## src/rtl/rgb_pwm_pkg.sv

```systemverilog
// Shared constants for the RGB PWM generator: default width, channel indices
// and the gamma (square-law) mapping used when RGB_PWM_GAMMA_EN is defined.
package rgb_pwm_pkg;

    localparam int PWM_WIDTH_DEF = 12;
    localparam int NUM_CH        = 3;
    localparam int CH_R          = 0;
    localparam int CH_G          = 1;
    localparam int CH_B          = 2;

    // Square at full double width before shifting so no product bits are lost.
    function automatic logic [31:0] gamma(input logic [31:0] d, input int unsigned w);
        logic [63:0] sq;
        logic [63:0] sh;
        sq = 64'(d) * 64'(d);
        sh = sq >> w;
        return sh[31:0];
    endfunction

endpackage

```

## src/rtl/rgb_pwm_channel.sv

```systemverilog
// One PWM channel: active duty register, counter compare and output flop.
// RGB_PWM_GAMMA_EN selects square-law mapping of the duty on load.
module rgb_pwm_channel
    import rgb_pwm_pkg::*;
#(
    parameter int PWM_WIDTH = PWM_WIDTH_DEF
) (
    input  logic                 i_clk,
    input  logic                 i_rst,
    input  logic                 i_en,
    input  logic                 i_load,
    input  logic [PWM_WIDTH-1:0] i_shadow,
    input  logic [PWM_WIDTH-1:0] i_pwm_ctr,
    output logic                 o_pwm
);

    logic [PWM_WIDTH-1:0] r_active;
    logic                 r_pwm;
    logic [PWM_WIDTH-1:0] w_load_val;

`ifdef RGB_PWM_GAMMA_EN
    assign w_load_val = PWM_WIDTH'(gamma(32'(i_shadow), PWM_WIDTH));
`else
    assign w_load_val = i_shadow;
`endif

    always_ff @(posedge i_clk or posedge i_rst) begin
        if (i_rst) begin
            r_active <= '0;
            r_pwm    <= 1'b0;
        end else begin
            if (i_load) begin
                r_active <= w_load_val;
            end
            r_pwm <= i_en & (i_pwm_ctr < r_active);
        end
    end

    assign o_pwm = r_pwm;

endmodule

```

## src/rtl/rgb_pwm_gen.sv

```systemverilog
// Three-channel PWM generator with prescaler, shadowed duty handshake and
// wrap-aligned duty update. Optional macro: RGB_PWM_GAMMA_EN (gamma on load).
module rgb_pwm_gen
    import rgb_pwm_pkg::*;
#(
    parameter int PWM_WIDTH = PWM_WIDTH_DEF,
    parameter int PRESCALE  = 0
) (
    input  logic                 clk,
    input  logic                 rst,
    input  logic                 en,
    input  logic                 in_valid,
    output logic                 in_ready,
    input  logic [PWM_WIDTH-1:0] in_r,
    input  logic [PWM_WIDTH-1:0] in_g,
    input  logic [PWM_WIDTH-1:0] in_b,
    output logic                 pwm_r,
    output logic                 pwm_g,
    output logic                 pwm_b,
    output logic                 period_done
);

    localparam int                   PRE_W    = (PRESCALE > 0) ? $clog2(PRESCALE + 1) : 1;
    localparam logic [PRE_W-1:0]     PRE_LAST = PRE_W'(PRESCALE);
    localparam logic [PWM_WIDTH-1:0] CTR_LAST = '1;

    logic [PRE_W-1:0]     r_pre_ctr;
    logic [PWM_WIDTH-1:0] r_pwm_ctr;
    logic                 r_period_done;
    logic                 r_pending;
    logic [PWM_WIDTH-1:0] r_shadow [NUM_CH];

    logic [PWM_WIDTH-1:0] w_in [NUM_CH];
    logic [NUM_CH-1:0]    w_pwm;
    logic                 w_step;
    logic                 w_wrap;
    logic                 w_xfer;
    logic                 w_load;

    assign w_in[CH_R] = in_r;
    assign w_in[CH_G] = in_g;
    assign w_in[CH_B] = in_b;

    assign w_step = en & (r_pre_ctr == PRE_LAST);
    assign w_wrap = w_step & (r_pwm_ctr == CTR_LAST);
    assign w_xfer = in_valid & ~r_pending;
    // While disabled there is no wrap to wait for, so a pending duty loads at once.
    assign w_load = r_pending & (w_wrap | ~en);

    always_ff @(posedge clk or posedge rst) begin
        if (rst) begin
            r_pre_ctr     <= '0;
            r_pwm_ctr     <= '0;
            r_period_done <= 1'b0;
        end else begin
            if (!en) begin
                r_pre_ctr <= '0;
                r_pwm_ctr <= '0;
            end else begin
                r_pre_ctr <= w_step ? '0 : r_pre_ctr + 1'b1;
                if (w_step) begin
                    r_pwm_ctr <= r_pwm_ctr + 1'b1;
                end
            end
            r_period_done <= w_wrap;
        end
    end

    // A transfer on the wrap cycle only sets pending; it is applied one wrap later.
    always_ff @(posedge clk or posedge rst) begin
        if (rst) begin
            r_pending <= 1'b0;
            for (int i = 0; i < NUM_CH; i++) begin
                r_shadow[i] <= '0;
            end
        end else if (w_xfer) begin
            r_pending <= 1'b1;
            for (int i = 0; i < NUM_CH; i++) begin
                r_shadow[i] <= w_in[i];
            end
        end else if (w_load) begin
            r_pending <= 1'b0;
        end
    end

    for (genvar i = 0; i < NUM_CH; i++) begin : g_ch
        rgb_pwm_channel #(
            .PWM_WIDTH(PWM_WIDTH)
        ) u_ch (
            .i_clk    (clk),
            .i_rst    (rst),
            .i_en     (en),
            .i_load   (w_load),
            .i_shadow (r_shadow[i]),
            .i_pwm_ctr(r_pwm_ctr),
            .o_pwm    (w_pwm[i])
        );
    end

    assign in_ready    = ~r_pending;
    assign pwm_r       = w_pwm[CH_R];
    assign pwm_g       = w_pwm[CH_G];
    assign pwm_b       = w_pwm[CH_B];
    assign period_done = r_period_done;

endmodule

```

## config.mk

```make
export PLATFORM = ihp-sg13g2
export DESIGN_NAME = rgb_pwm_gen
export DESIGN_NICKNAME = d
export VERILOG_FILES = /design/src/rtl/rgb_pwm_pkg.sv /design/src/rtl/rgb_pwm_channel.sv /design/src/rtl/rgb_pwm_gen.sv
export SDC_FILE = /design/constraint.sdc
export NUM_CORES = 1
export LEC_CHECK = 0
export BUFFER_PORTS_ARGS = -buffer_cell sg13g2_buf_2
export CORE_MARGIN = 22
export CORE_UTILIZATION = 55
export CTS_BUF_LIST = sg13g2_buf_2 sg13g2_buf_4 sg13g2_buf_8
export DETAILED_ROUTE_END_ITERATION = 7
export HOLD_SLACK_MARGIN = 0.06
export PLACE_DENSITY = 0.9
export RECOVER_POWER = 100
export SLEW_MARGIN = 20
export SYNTH_ARGS = -nofsm -noshare
export SYNTH_HDL_FRONTEND = slang
export SYNTH_SLANG_ARGS = --single-unit
export TNS_END_PERCENT = 10
```

## constraint.sdc

```tcl
create_clock -name clk -period 5.39 [get_ports clk]
set_input_delay 0.539 -clock clk [delete_from_list [all_inputs] [get_ports clk]]
set_output_delay 0.539 -clock clk [all_outputs]
set_load 0.005 [all_outputs]
```

* After elaboration in Yosys (flattened, before gate mapping) *
Cells that the tools add are included.

storage, ports and cells
  flip-flop bits (word level) = 90
  output and inout port bits = 5
  word-level logic and storage cells = 38

operators by class
  add/sub/neg operators = 2
  order comparisons = 3
  equality and inequality tests = 2
  muxes and demuxes = 6
  bitwise gates (word level) = 11
  reductions and logical operators = 1

operators by type and width
  operator                                       count
  less-than comparator 12 bit                    3
  2-to-1 mux 12 bit                              2
  adder 12 x 1 -> 12 bit, second input constant  1
  equality test 12 bit, second input constant    1
  AND 1 bit                                      7
  2-to-1 mux 1 bit                               4
  NOT 1 bit                                      3
  != test 2 x 1 -> 1 bit, second input constant  1
  nonzero test 2 bit                             1
  adder 1 bit, second input constant             1
  OR 1 bit                                       1

* Longest topological paths before layout *
Gate-level depths: netlist of run 1.

  word-level depth = 7
  mapped depth = 8
  mapped depth without buffers = 5

* Cells and area by module *
From an unflattened synthesis of run 1, not the netlist that was laid out.

unflattened totals
  cells, all modules = 350
  area total of the unflattened synthesis = 7,384.6 um^2

by module, submodules not included
  module           times used  cells each  area each (um^2)  seq. area each (um^2)
  rgb_pwm_channel  3           68          1,232.0           636.9
  rgb_pwm_gen      1           146         3,688.7           2,449.4

* Worst setup path before layout of run 1 *
OpenSTA, ideal clock, no wires.

  kind = input port to flip-flop
  start = input port in_valid
  end = register r_shadow[0] (netlist name)
  arrival time = 1.223 ns
  data required time = 5.268 ns
  slack = 4.045 ns
  cell stages on the path = 4
  path buffers = 2
  path through = nor2b_1 -> buf_1 -> buf_1 -> mux2_1

between the ends
  longest elaborated chain between the ends = 1

ends and longest elaborated chain
  what                            line               text
  start: declaration              rgb_pwm_gen.sv:12  input logic in_valid,
  AND 1 bit                       rgb_pwm_gen.sv:46  assign w_xfer = in_valid & ~r_pending;
  end signal: indexed assignment  rgb_pwm_gen.sv:79  r_shadow[i] <= w_in[i];
  end: declaration                rgb_pwm_gen.sv:31  logic [PWM_WIDTH-1:0] r_shadow [NUM_CH];

No other way between the ends.
A chain may end at the register's enable or synchronous reset.

* Final worst setup path of run 1 *
  start = register r_pwm_ctr[3]
  end = register g_ch[1].u_ch.r_active[6]

between the ends
  longest elaborated chain between the ends = 4

ends and longest elaborated chain
  what                      line                   text
  start: declaration        rgb_pwm_gen.sv:28      logic [PWM_WIDTH-1:0] r_pwm_ctr;
  start signal: assignment  rgb_pwm_gen.sv:62      r_pwm_ctr <= r_pwm_ctr + 1'b1;
  equality test 12 bit      rgb_pwm_gen.sv:45      assign w_wrap = w_step & (r_pwm_ctr == CTR_LAST);
  AND 1 bit                 rgb_pwm_gen.sv:45
  OR 1 bit                  rgb_pwm_gen.sv:48      assign w_load = r_pending & (w_wrap | ~en);
  AND 1 bit                 rgb_pwm_gen.sv:48
  end signal: assignment    rgb_pwm_channel.sv:33  r_active <= w_load_val;
  end: declaration          rgb_pwm_channel.sv:17  logic [PWM_WIDTH-1:0] r_active;

No other way between the ends.

==> results.sh, run 1 <==
export IMPL_cts_clk_slew_worst_paths_ns=0.04
export IMPL_num_rows=30
export IMPL_min_delay_worst_endpoint="g_ch[0].u_ch.r_active[0]"
export IMPL_dieHeight_um=161
export IMPL_grt_busiest_layer="Metal2"
export IMPL_hpwl_mm=8.91
export IMPL_ir_drop_uv=2370
export IMPL_globalRouteOverflowTotal=0
export IMPL_area_growth_pct=9.49
export IMPL_setup_viol=0
export IMPL_fmax_mhz=578
export IMPL_finalInstanceArea_um2=8210
export IMPL_hold_depth=1
export IMPL_fin_skew_ns=0.00425
export IMPL_slew_headroom_pct=85.4
export IMPL_num_vias=2588
export IMPL_worst_pin_slew_ns=0.365
export IMPL_route_detailed_drc=0
export IMPL_cts_made_buffers=17
export IMPL_place_area_um2=7790
export IMPL_wl_mm=11.4
export IMPL_wire_per_inst_um=27.5
export IMPL_ys_types=29
export IMPL_status="finished, violations left"
export IMPL_core_area_um2=13200
export IMPL_yosysMostFrequentCell="dfrbpq_1"
export IMPL_critical_path_class="flip-flop to flip-flop"
export IMPL_port_buffers=44
export IMPL_final_util_pct=62.0
export IMPL_ant_nets=0
export IMPL_viasPerCell=6.22
export IMPL_cts_num_sinks=89
export IMPL_use_metal2_pct=15.7
export IMPL_drt_iter0_drc=91
export IMPL_fin_tns_setup_ns=0
export IMPL_dp_cells=392
export IMPL_layout_nets=451
export IMPL_clkLatencyLatePin_ns=0.34
export IMPL_postCtsHoldBufs=0
export IMPL_dp_slack_ns=3.50
export IMPL_rrSetupSlack_ns=3.66
export IMPL_reg2reg_to="g_ch[1].u_ch.r_active[6]"
export IMPL_cts_tree="built"
export IMPL_rsz0062_at_grt="no"
export IMPL_p_leak_uw=0.371
export IMPL_fin_cells=416
export IMPL_cts_resized=0
export IMPL_synth_top_cell_area_share_pct=58.2
export IMPL_drv_slew=0
export IMPL_hold_class="flip-flop to flip-flop"
export IMPL_violations="fanout limit"
export IMPL_root_buffer="buf_4"
export IMPL_hold_viol=0
export IMPL_min_from="g_ch[0].u_ch.r_active[0]"
export IMPL_period_needed_ns=1.73
export IMPL_nWellTaps=0
export IMPL_avgSynthCellArea_um2=22.4
export IMPL_cp_required_ns=5.61
export IMPL_critical_path_max_fanout=8
export IMPL_arrival_ns=1.95
export IMPL_groute_layer_metal3_usage_pct=10.1
export IMPL_ctsLongestPathBuffers=2
export IMPL_ys_flop_type="dfrbpq_1"
export IMPL_drv_fanout=1
export IMPL_post_cts_setup_buffers=0
export IMPL_metal4_usage_pct=0
export IMPL_ys_seq_area_share_pct=58.2
export IMPL_grt_usage_pct=6.27
export IMPL_grt_max_degree=17
export IMPL_ios=45
export IMPL_antenna_found_initial=0
export IMPL_max_cap_violations=0
export IMPL_dr_pass1_iters=4
export IMPL_ys_seq_elements=89
export IMPL_htree_levels=4
export IMPL_setup_ws_ns=3.66
export IMPL_first_global_vias=2759
export IMPL_grt_pass1_wl_mm=18.1
export IMPL_yosys_warnings=1
export IMPL_n_antenna_cell=0
export IMPL_synth_area_um2=7500
export IMPL_initial_core_util_pct=56.7
export IMPL_p_per_area_nw_per_um2=226
export IMPL_end_kind="flip-flop"
export IMPL_syn_inst=335
export IMPL_r2r_start="r_pwm_ctr[3]"
export IMPL_gp_congestion=0.499
export IMPL_dieArea_um2=25800
export IMPL_drive_gt1_share_pct=14.9
export IMPL_worstSetupStartpointType="flip-flop"
export IMPL_ys_top_cells_by_area="dfrbpq_1 (58%), mux2_1 (16%), xnor2_1 (3.1%)"
export IMPL_fillers=625
export IMPL_syn_nets=375
export IMPL_fin_crit_sh_pct=32.1
export IMPL_yosys_area_top_type="dfrbpq_1"
export IMPL_rr_worst_depth=6
export IMPL_synth_commonest_cells="dfrbpq_1 (89), mux2_1 (65), inv_1 (19), nand2b_1 (18), nor2_1 (18)"
export IMPL_die_w_um=161
## worst max path at each step
stage | from | to | slack [ns] | depth (start not counted)
after floorplan | rst | g_ch[0].u_ch.o_pwm | 3.11 | 1
after global placement | en | g_ch[0].u_ch.r_active[0] | 3.55 | 6
after detailed placement | en | g_ch[1].u_ch.r_active[6] | 3.50 | 6
after CTS | r_pwm_ctr[3] | g_ch[1].u_ch.r_active[6] | 3.75 | 6
after global routing | r_pwm_ctr[3] | g_ch[1].u_ch.r_active[6] | 3.56 | 6
final | r_pwm_ctr[3] | g_ch[1].u_ch.r_active[6] | 3.66 | 6
## routing by layer
layer / wire length [um] / vias up
Metal5: 0 / -
Metal1: - / 1394
Metal2: 5890 / 1132
Metal4: 342 / 0
Metal3: 5210 / 62
## metrics by stage
| step | hold slack (ns) | power [uW] |
|---|---|---|
| finish | 0.316 | 1850 |
| global route | 0.326 | 1930 |
| CTS | 0.320 | 1870 |
| detailed placement | 0.309 | 1470 |
| global placement | 0.303 | 1460 |
| floorplan | 0.297 | 1410 |
## placed cells by master, fill, tap and decap left out
cell / n
a21o_1: 2
a21oi_1: 9
a221oi_1: 7
a22oi_1: 6
and2_1: 3
and3_1: 1
and4_1: 1
buf_1: 34
buf_2: 38
buf_4: 1
buf_8: 16
dfrbpq_1: 89
inv_1: 26
mux2_1: 65
mux2_2: 7
nand2_1: 12
nand2b_1: 18
nand3_1: 7
nand3b_1: 1
nand4_1: 6
nor2_1: 18
nor2b_1: 13
nor3_1: 4
nor4_1: 2
o21ai_1: 11
or4_1: 1
xnor2_1: 16
xor2_1: 2
## critical path, cell delays in order, from the launching register on
cell,delay (ns)
dfrbpq_1,0.25
nand4_1,0.18
nor3_1,0.25
a22oi_1,0.30
buf_1,0.25
buf_1,0.20
mux2_1,0.17
## cell type report
class	count	area, um2	share of cell area, %
sequential	89	4360	53.1
multi-input combinational	212	2720	33.2
timing repair buffer	72	591	7.21
clock buffer	17	392	4.78
inverter	19	103	1.26
clock inverter	7	38.1	0.464
## kinds of logic (layout without fill, tap and decap cells)
family | count (synthesis) | after routing | synth area share, %
simple gates | 87 | 87 | 10.3
buf+inv | 34 | 115 | 5.42
compound gates | 35 | 35 | 4.98
flops | 89 | 89 | 58.2
mux | 72 | 72 | 17.6
xor+xnor | 18 | 18 | 3.49
## where the power goes
part	total (uW)	internal, uW	switching, uW
clock network	390	228	162
registers	1220	1130	89.5
logic	244	161	82.4
total	1850	1520	334
## flip-flops by register name (all words and copies together), names as in the netlist
register,count
g_ch.u_ch.r_active,36
r_shadow,36
period_done,1
r_pending,1
r_pwm_ctr,12
g_ch.u_ch.o_pwm,3
Note: power is estimated with default switching activity, not from simulation.
==> run 2: changes to the inputs <==
--- a/config.mk
+++ b/config.mk
@@ -7,11 +7,11 @@
 export LEC_CHECK = 0
 export BUFFER_PORTS_ARGS = -buffer_cell sg13g2_buf_2
 export CORE_MARGIN = 22
-export CORE_UTILIZATION = 55
+export CORE_UTILIZATION = 54
 export CTS_BUF_LIST = sg13g2_buf_2 sg13g2_buf_4 sg13g2_buf_8
 export DETAILED_ROUTE_END_ITERATION = 7
 export HOLD_SLACK_MARGIN = 0.06
-export PLACE_DENSITY = 0.9
+export PLACE_DENSITY = 0.92
 export RECOVER_POWER = 100
 export SLEW_MARGIN = 20
 export SYNTH_ARGS = -nofsm -noshare
==> constraint.sdc (replaced) <==
create_clock -name clk -period 1.5 [get_ports clk]
set_input_delay 0.15 -clock clk [delete_from_list [all_inputs] [get_ports clk]]
set_output_delay 0.15 -clock clk [all_outputs]
set_load 0.005 [all_outputs]
==> results.sh, run 2 (synthesis results as in run 1) <==
export IMPL_status="finished, violations left"
export IMPL_violations="fanout limit"
export IMPL_n_antenna_cell=0
export IMPL_worst_pin_slew_ns=0.246
export IMPL_cts_clk_slew_worst_paths_ns=0.04
export IMPL_multi_input_area_um2=2720
export IMPL_ctsLongestPathBuffers=2
export IMPL_dieHeight_um=162
export IMPL_die_w_um=162
export IMPL_htree_levels=4
export IMPL_first_global_vias=3000
export IMPL_power_switching_uw=1250
export IMPL_root_buffer="buf_4"
export IMPL_cts_resized=0
export IMPL_ios=45
export IMPL_layout_commonest_cell="dfrbpq_1"
export IMPL_layout_nets=497
export IMPL_worstSetupStartpointType="flip-flop"
export IMPL_p_clk_share_pct=20.9
export IMPL_num_vias=2841
export IMPL_dieArea_um2=26200
export IMPL_fmax_mhz=703
export IMPL_pwr_share_comb_pct=14.2
export IMPL_globalRouteOverflowTotal=0
export IMPL_grt_max_degree=17
export IMPL_dp_slack_ns=0.0854
export IMPL_p_leak_uw=0.351
export IMPL_wire_per_inst_um=26.8
export IMPL_num_rows=30
export IMPL_hpwl_mm=8.69
export IMPL_port_buffers=44
export IMPL_cts_made_buffers=17
export IMPL_clkLatencyLatePin_ns=0.34
export IMPL_fin_crit_sh_pct=94.9
export IMPL_rsz0062_at_grt="no"
export IMPL_route_detailed_drc=0
export IMPL_ir_drop_uv=10600
export IMPL_cp_required_ns=1.71
export IMPL_fin_skew_ns=0.00736
export IMPL_period_needed_ns=1.42
export IMPL_grt_usage_pct=6.66
export IMPL_wl_mm=12.4
export IMPL_pwr_share_seq_pct=64.9
export IMPL_mostFrequentLayoutCells="dfrbpq_1 (89), mux2_1 (65), buf_1 (39), buf_2 (39), dlygate4sd3_1 (38)"
export IMPL_setup_viol=0
export IMPL_drv_fanout=1
export IMPL_critical_path_max_fanout=7
export IMPL_ant_nets=0
export IMPL_p_per_area_nw_per_um2=761
export IMPL_worstPathCellList="nand4_1, nor3_1, a22oi_1, buf_4, buf_1, mux2_1"
export IMPL_gp_congestion=0.494
export IMPL_grt_pass1_wl_mm=19.7
export IMPL_dr_pass1_iters=4
export IMPL_drv_slew=0
export IMPL_initial_core_util_pct=56.2
export IMPL_cts_num_sinks=89
export IMPL_hold_viol=0
export IMPL_setup_ws_ns=0.0768
export IMPL_seqCellArea_um2=4360
export IMPL_crit_slowest_cell="nor3_1"
export IMPL_end_kind="flip-flop"
export IMPL_slowest_delay_ns=0.25
export IMPL_slew_headroom_pct=90.2
export IMPL_area_growth_pct=18.8
export IMPL_drive_gt1_share_pct=14.1
export IMPL_fin_tns_setup_ns=0
export IMPL_whs_ns=0.160
export IMPL_max_cap_violations=0
export IMPL_intPower_uw=5520
export IMPL_arrival_ns=1.63
export IMPL_nWellTaps=0
export IMPL_drt_iter0_drc=170
export IMPL_viasPerCell=6.15
export IMPL_core_area_um2=13300
export IMPL_hold_class="input port to asynchronous set/reset pin"
export IMPL_biggestRegsByFlops="g_ch.u_ch.r_active x36, r_shadow x36, r_pwm_ctr x12"
export IMPL_critical_path_class="flip-flop to flip-flop"
export IMPL_cts_tree="built"
export IMPL_fillers=584
export IMPL_antenna_found_initial=0
export IMPL_swShare_pct=18.5
==> run 2: cell count changes in the layout (fill, tap and decap cells not counted), sizes merged <==
| cell | change |
|---|---|
| buf | +8 |
| dlygate4sd3 | +38 |
==> run 2: what timing repair did <==
action | in CTS | in global routing
setup buffers | 0 | 3
hold buffers | 38 | 0
setup endpoints to repair | 0 | 7
hold endpoints to repair | 42 | 0
==> run 2: stage by stage <==
step | total power [uW] | util [%] | cell area [um2] | cells
after floorplan | 5060 | - | 7500 | 335
after global placement | 5250 | 58.9 | 7850 | 397
after detailed placement | 5320 | 58.9 | 7850 | 397
after CTS | 6800 | 66.7 | 8900 | 459
after global routing | 7030 | 66.7 | 8900 | 462
final | 6780 | 66.7 | 8900 | 462
==> run 2: area by class of cell <==
| class | instances | area share [%] |
|---|---|---|
| Sequential cell | 89 | 49.0 |
| Multi-Input combinational cell | 212 | 30.6 |
| Clock buffer | 17 | 4.40 |
| Inverter | 19 | 1.16 |
| Timing Repair Buffer | 118 | 14.5 |
| Clock inverter | 7 | 0.428 |
==> run 2: path summary, 6_finish.rpt <==
| path | startpoint | endpoint | slack (ns) | cells past startpoint |
|---|---|---|---|---|
| min in group clk | r_shadow[16] | g_ch[1].u_ch.r_active[4] | 0.32 | 1 |
| worst min register to register | r_shadow[16] | g_ch[1].u_ch.r_active[4] | 0.32 | 1 |
| worst max register to register | r_pwm_ctr[2] | g_ch[0].u_ch.r_active[1] | 0.08 | 6 |
| max in group asynchronous | rst | g_ch[1].u_ch.r_active[9] | 0.81 | 4 |
| worst min-delay path | rst | r_pwm_ctr[11] | 0.16 | 2 |
| worst max-delay path | r_pwm_ctr[2] | g_ch[0].u_ch.r_active[1] | 0.08 | 6 |
==> run 2: power groups by stage <==
stage                     sequential, uW  clock, uW  combinational (uW)
final                               4400       1420                 963
after floorplan                     4290          0                 771
after detailed placement            4430          0                 886
after global routing                4460       1530                1050
after CTS                           4400       1430                 957
after global placement              4410          0                 843
==> run 2: per-layer routing <==
layer   wire, um  vias to the layer above  global-route usage [%]
Metal3      4960                       70                    9.62
Metal4       572                        0                       0
Metal2      6860                     1286                    18.1
Metal5         0                        -                       0
Metal1         -                     1485                       -
==> run 2: critical path, delay by kind of cell (launching register included) <==
kind / cells / cell delay, ns
multiplexers: 1 / 0.19
flip-flops: 1 / 0.24
AO/OA/AOI/OAI: 1 / 0.15
buffers and inverters: 2 / 0.27
AND/OR/NAND/NOR: 2 / 0.44
==> run 3: changes to the inputs <==
--- a/config.mk
+++ b/config.mk
@@ -7,11 +7,11 @@
 export LEC_CHECK = 0
 export BUFFER_PORTS_ARGS = -buffer_cell sg13g2_buf_2
 export CORE_MARGIN = 22
-export CORE_UTILIZATION = 54
+export CORE_UTILIZATION = 39
 export CTS_BUF_LIST = sg13g2_buf_2 sg13g2_buf_4 sg13g2_buf_8
 export DETAILED_ROUTE_END_ITERATION = 7
 export HOLD_SLACK_MARGIN = 0.06
-export PLACE_DENSITY = 0.92
+export PLACE_DENSITY = 0.72
 export RECOVER_POWER = 100
 export SLEW_MARGIN = 20
 export SYNTH_ARGS = -nofsm -noshare
==> results.sh, run 3 (synthesis results as in run 1) <==
export IMPL_biggestRegsByFlops="g_ch.u_ch.r_active x36, r_shadow x36, r_pwm_ctr x12"
export IMPL_total_power_uw=6690
export IMPL_fin_skew_ns=0.00394
export IMPL_final_util_pct=47.3
export IMPL_hold_class="flip-flop to flip-flop"
export IMPL_max_cap_violations=0
export IMPL_period_needed_ns=1.36
export IMPL_antenna_found_initial=0
export IMPL_slew_headroom_pct=91.1
export IMPL_postCtsHoldBufs=38
export IMPL_port_buffers=44
export IMPL_cts_resized=0
export IMPL_status="finished, violations left"
export IMPL_ant_nets=0
export IMPL_drt_iter0_drc=86
export IMPL_dp_slack_ns=0.148
export IMPL_cts_clk_slew_worst_paths_ns=0.03
export IMPL_rsz0062_at_grt="no"
export IMPL_finalInstanceArea_um2=8910
export IMPL_rr_worst_depth=6
export IMPL_die_w_um=183
export IMPL_setup_ws_ns=0.141
export IMPL_dieArea_um2=33400
export IMPL_wl_mm=11.4
export IMPL_cp_required_ns=1.71
export IMPL_cts_tree="built"
export IMPL_root_buffer="buf_4"
export IMPL_ir_drop_uv=11300
export IMPL_critical_path_class="flip-flop to flip-flop"
export IMPL_worstSetupStartpointType="flip-flop"
export IMPL_ctsLongestPathBuffers=2
export IMPL_layout_commonest_cell="dfrbpq_1"
export IMPL_worst_pin_slew_ns=0.224
export IMPL_hpwl_mm=8.90
export IMPL_wl_metal3_mm=5.43
export IMPL_drv_fanout=1
export IMPL_fin_tns_setup_ns=0
export IMPL_dr_pass1_iters=4
export IMPL_hold_viol=0
export IMPL_num_rows=36
export IMPL_n_antenna_cell=0
export IMPL_p_per_area_nw_per_um2=751
export IMPL_arrival_ns=1.57
export IMPL_grt_usage_pct=4.91
export IMPL_layout_nets=498
export IMPL_first_global_vias=2921
export IMPL_fmax_mhz=736
export IMPL_nWellTaps=0
export IMPL_p_leak_uw=0.684
export IMPL_wire_per_inst_um=24.7
export IMPL_viasPerCell=5.79
export IMPL_post_cts_setup_buffers=0
export IMPL_setup_viol=0
export IMPL_dieHeight_um=183
export IMPL_hold_depth=1
export IMPL_initial_core_util_pct=39.8
export IMPL_globalRouteOverflowTotal=0
export IMPL_cts_num_sinks=89
export IMPL_fin_crit_sh_pct=90.6
export IMPL_num_vias=2680
export IMPL_cts_made_buffers=17
export IMPL_drv_slew=0
export IMPL_violations="fanout limit"
export IMPL_mostFrequentLayoutCells="dfrbpq_1 (89), mux2_1 (65), buf_1 (43)"
export IMPL_grt_pass1_wl_mm=18.5
export IMPL_ios=45
export IMPL_place_area_um2=7870
export IMPL_core_area_um2=18800
export IMPL_grt_max_degree=17
export IMPL_critical_path_max_fanout=7
export IMPL_htree_levels=4
export IMPL_fillers=1049
export IMPL_wl_metal2_mm=5.84
export IMPL_drive_gt1_share_pct=13.4
export IMPL_area_growth_pct=18.8
export IMPL_end_kind="flip-flop"
export IMPL_wl_metal4_um=112
export IMPL_route_detailed_drc=0
export IMPL_gp_congestion=0.499
export IMPL_clkLatencyLatePin_ns=0.33
## run 3: cell count changes in the layout (fill, tap and decap cells not counted)
| cell | change |
|---|---|
| nor3_2 | +1 |
| dlygate4sd3_1 | +1 |
| buf_4 | -2 |
| nor3_1 | -1 |
| buf_2 | -2 |
| buf_1 | +4 |
## run 3: final cells by class
| type | count | area (um2) | area share [%] |
|---|---|---|---|
| flip-flops and latches | 89 | 4360 | 49.0 |
| repair buffers | 119 | 1280 | 14.4 |
| inverters | 19 | 103 | 1.16 |
| clock buffers | 17 | 392 | 4.40 |
| clock inverters | 7 | 38.1 | 0.428 |
| multi-input cells | 212 | 2730 | 30.6 |
## run 3: per-layer routing
layer	track usage [%]	share of wire (%)
Metal4	0	0.98
Metal2	11.5	51
Metal3	8.49	48
Metal5	0	0.30
## run 3: critical path, stage by stage, from the launching register on
cell and delay, ns:
dfrbpq_1 0.24, nand4_1 0.21, nor3_2 0.17, a22oi_1 0.10
buf_1 0.14, buf_1 0.19, mux2_2 0.18
## run 3: worst paths after layout
| check | start | endpoint | slack (ns) |
|---|---|---|---|
| setup / recovery | r_pwm_ctr[2] | g_ch[2].u_ch.r_active[9] | 0.14 |
| hold / removal | r_shadow[3] | g_ch[2].u_ch.r_active[3] | 0.31 |
| setup reg to reg | r_pwm_ctr[2] | g_ch[2].u_ch.r_active[9] | 0.14 |
| hold reg to reg | r_shadow[3] | g_ch[2].u_ch.r_active[3] | 0.31 |
| max in group asynchronous | rst | g_ch[1].u_ch.r_active[5] | 0.47 |
| min in group asynchronous | rst | r_shadow[25] | 0.51 |
## run 3: through the flow
step | std cells | hold WS (ns)
CTS | 462 | 0.0655
detailed placement | 400 | 0.308
global route | 463 | 0.321
finish | 463 | 0.314
floorplan | 335 | 0.232
global placement | 400 | 0.309
## run 3: power by group
group	total, uW	internal (uW)	switching (uW)
logic	933	637	296
clock network	1380	817	564
registers	4370	4070	308
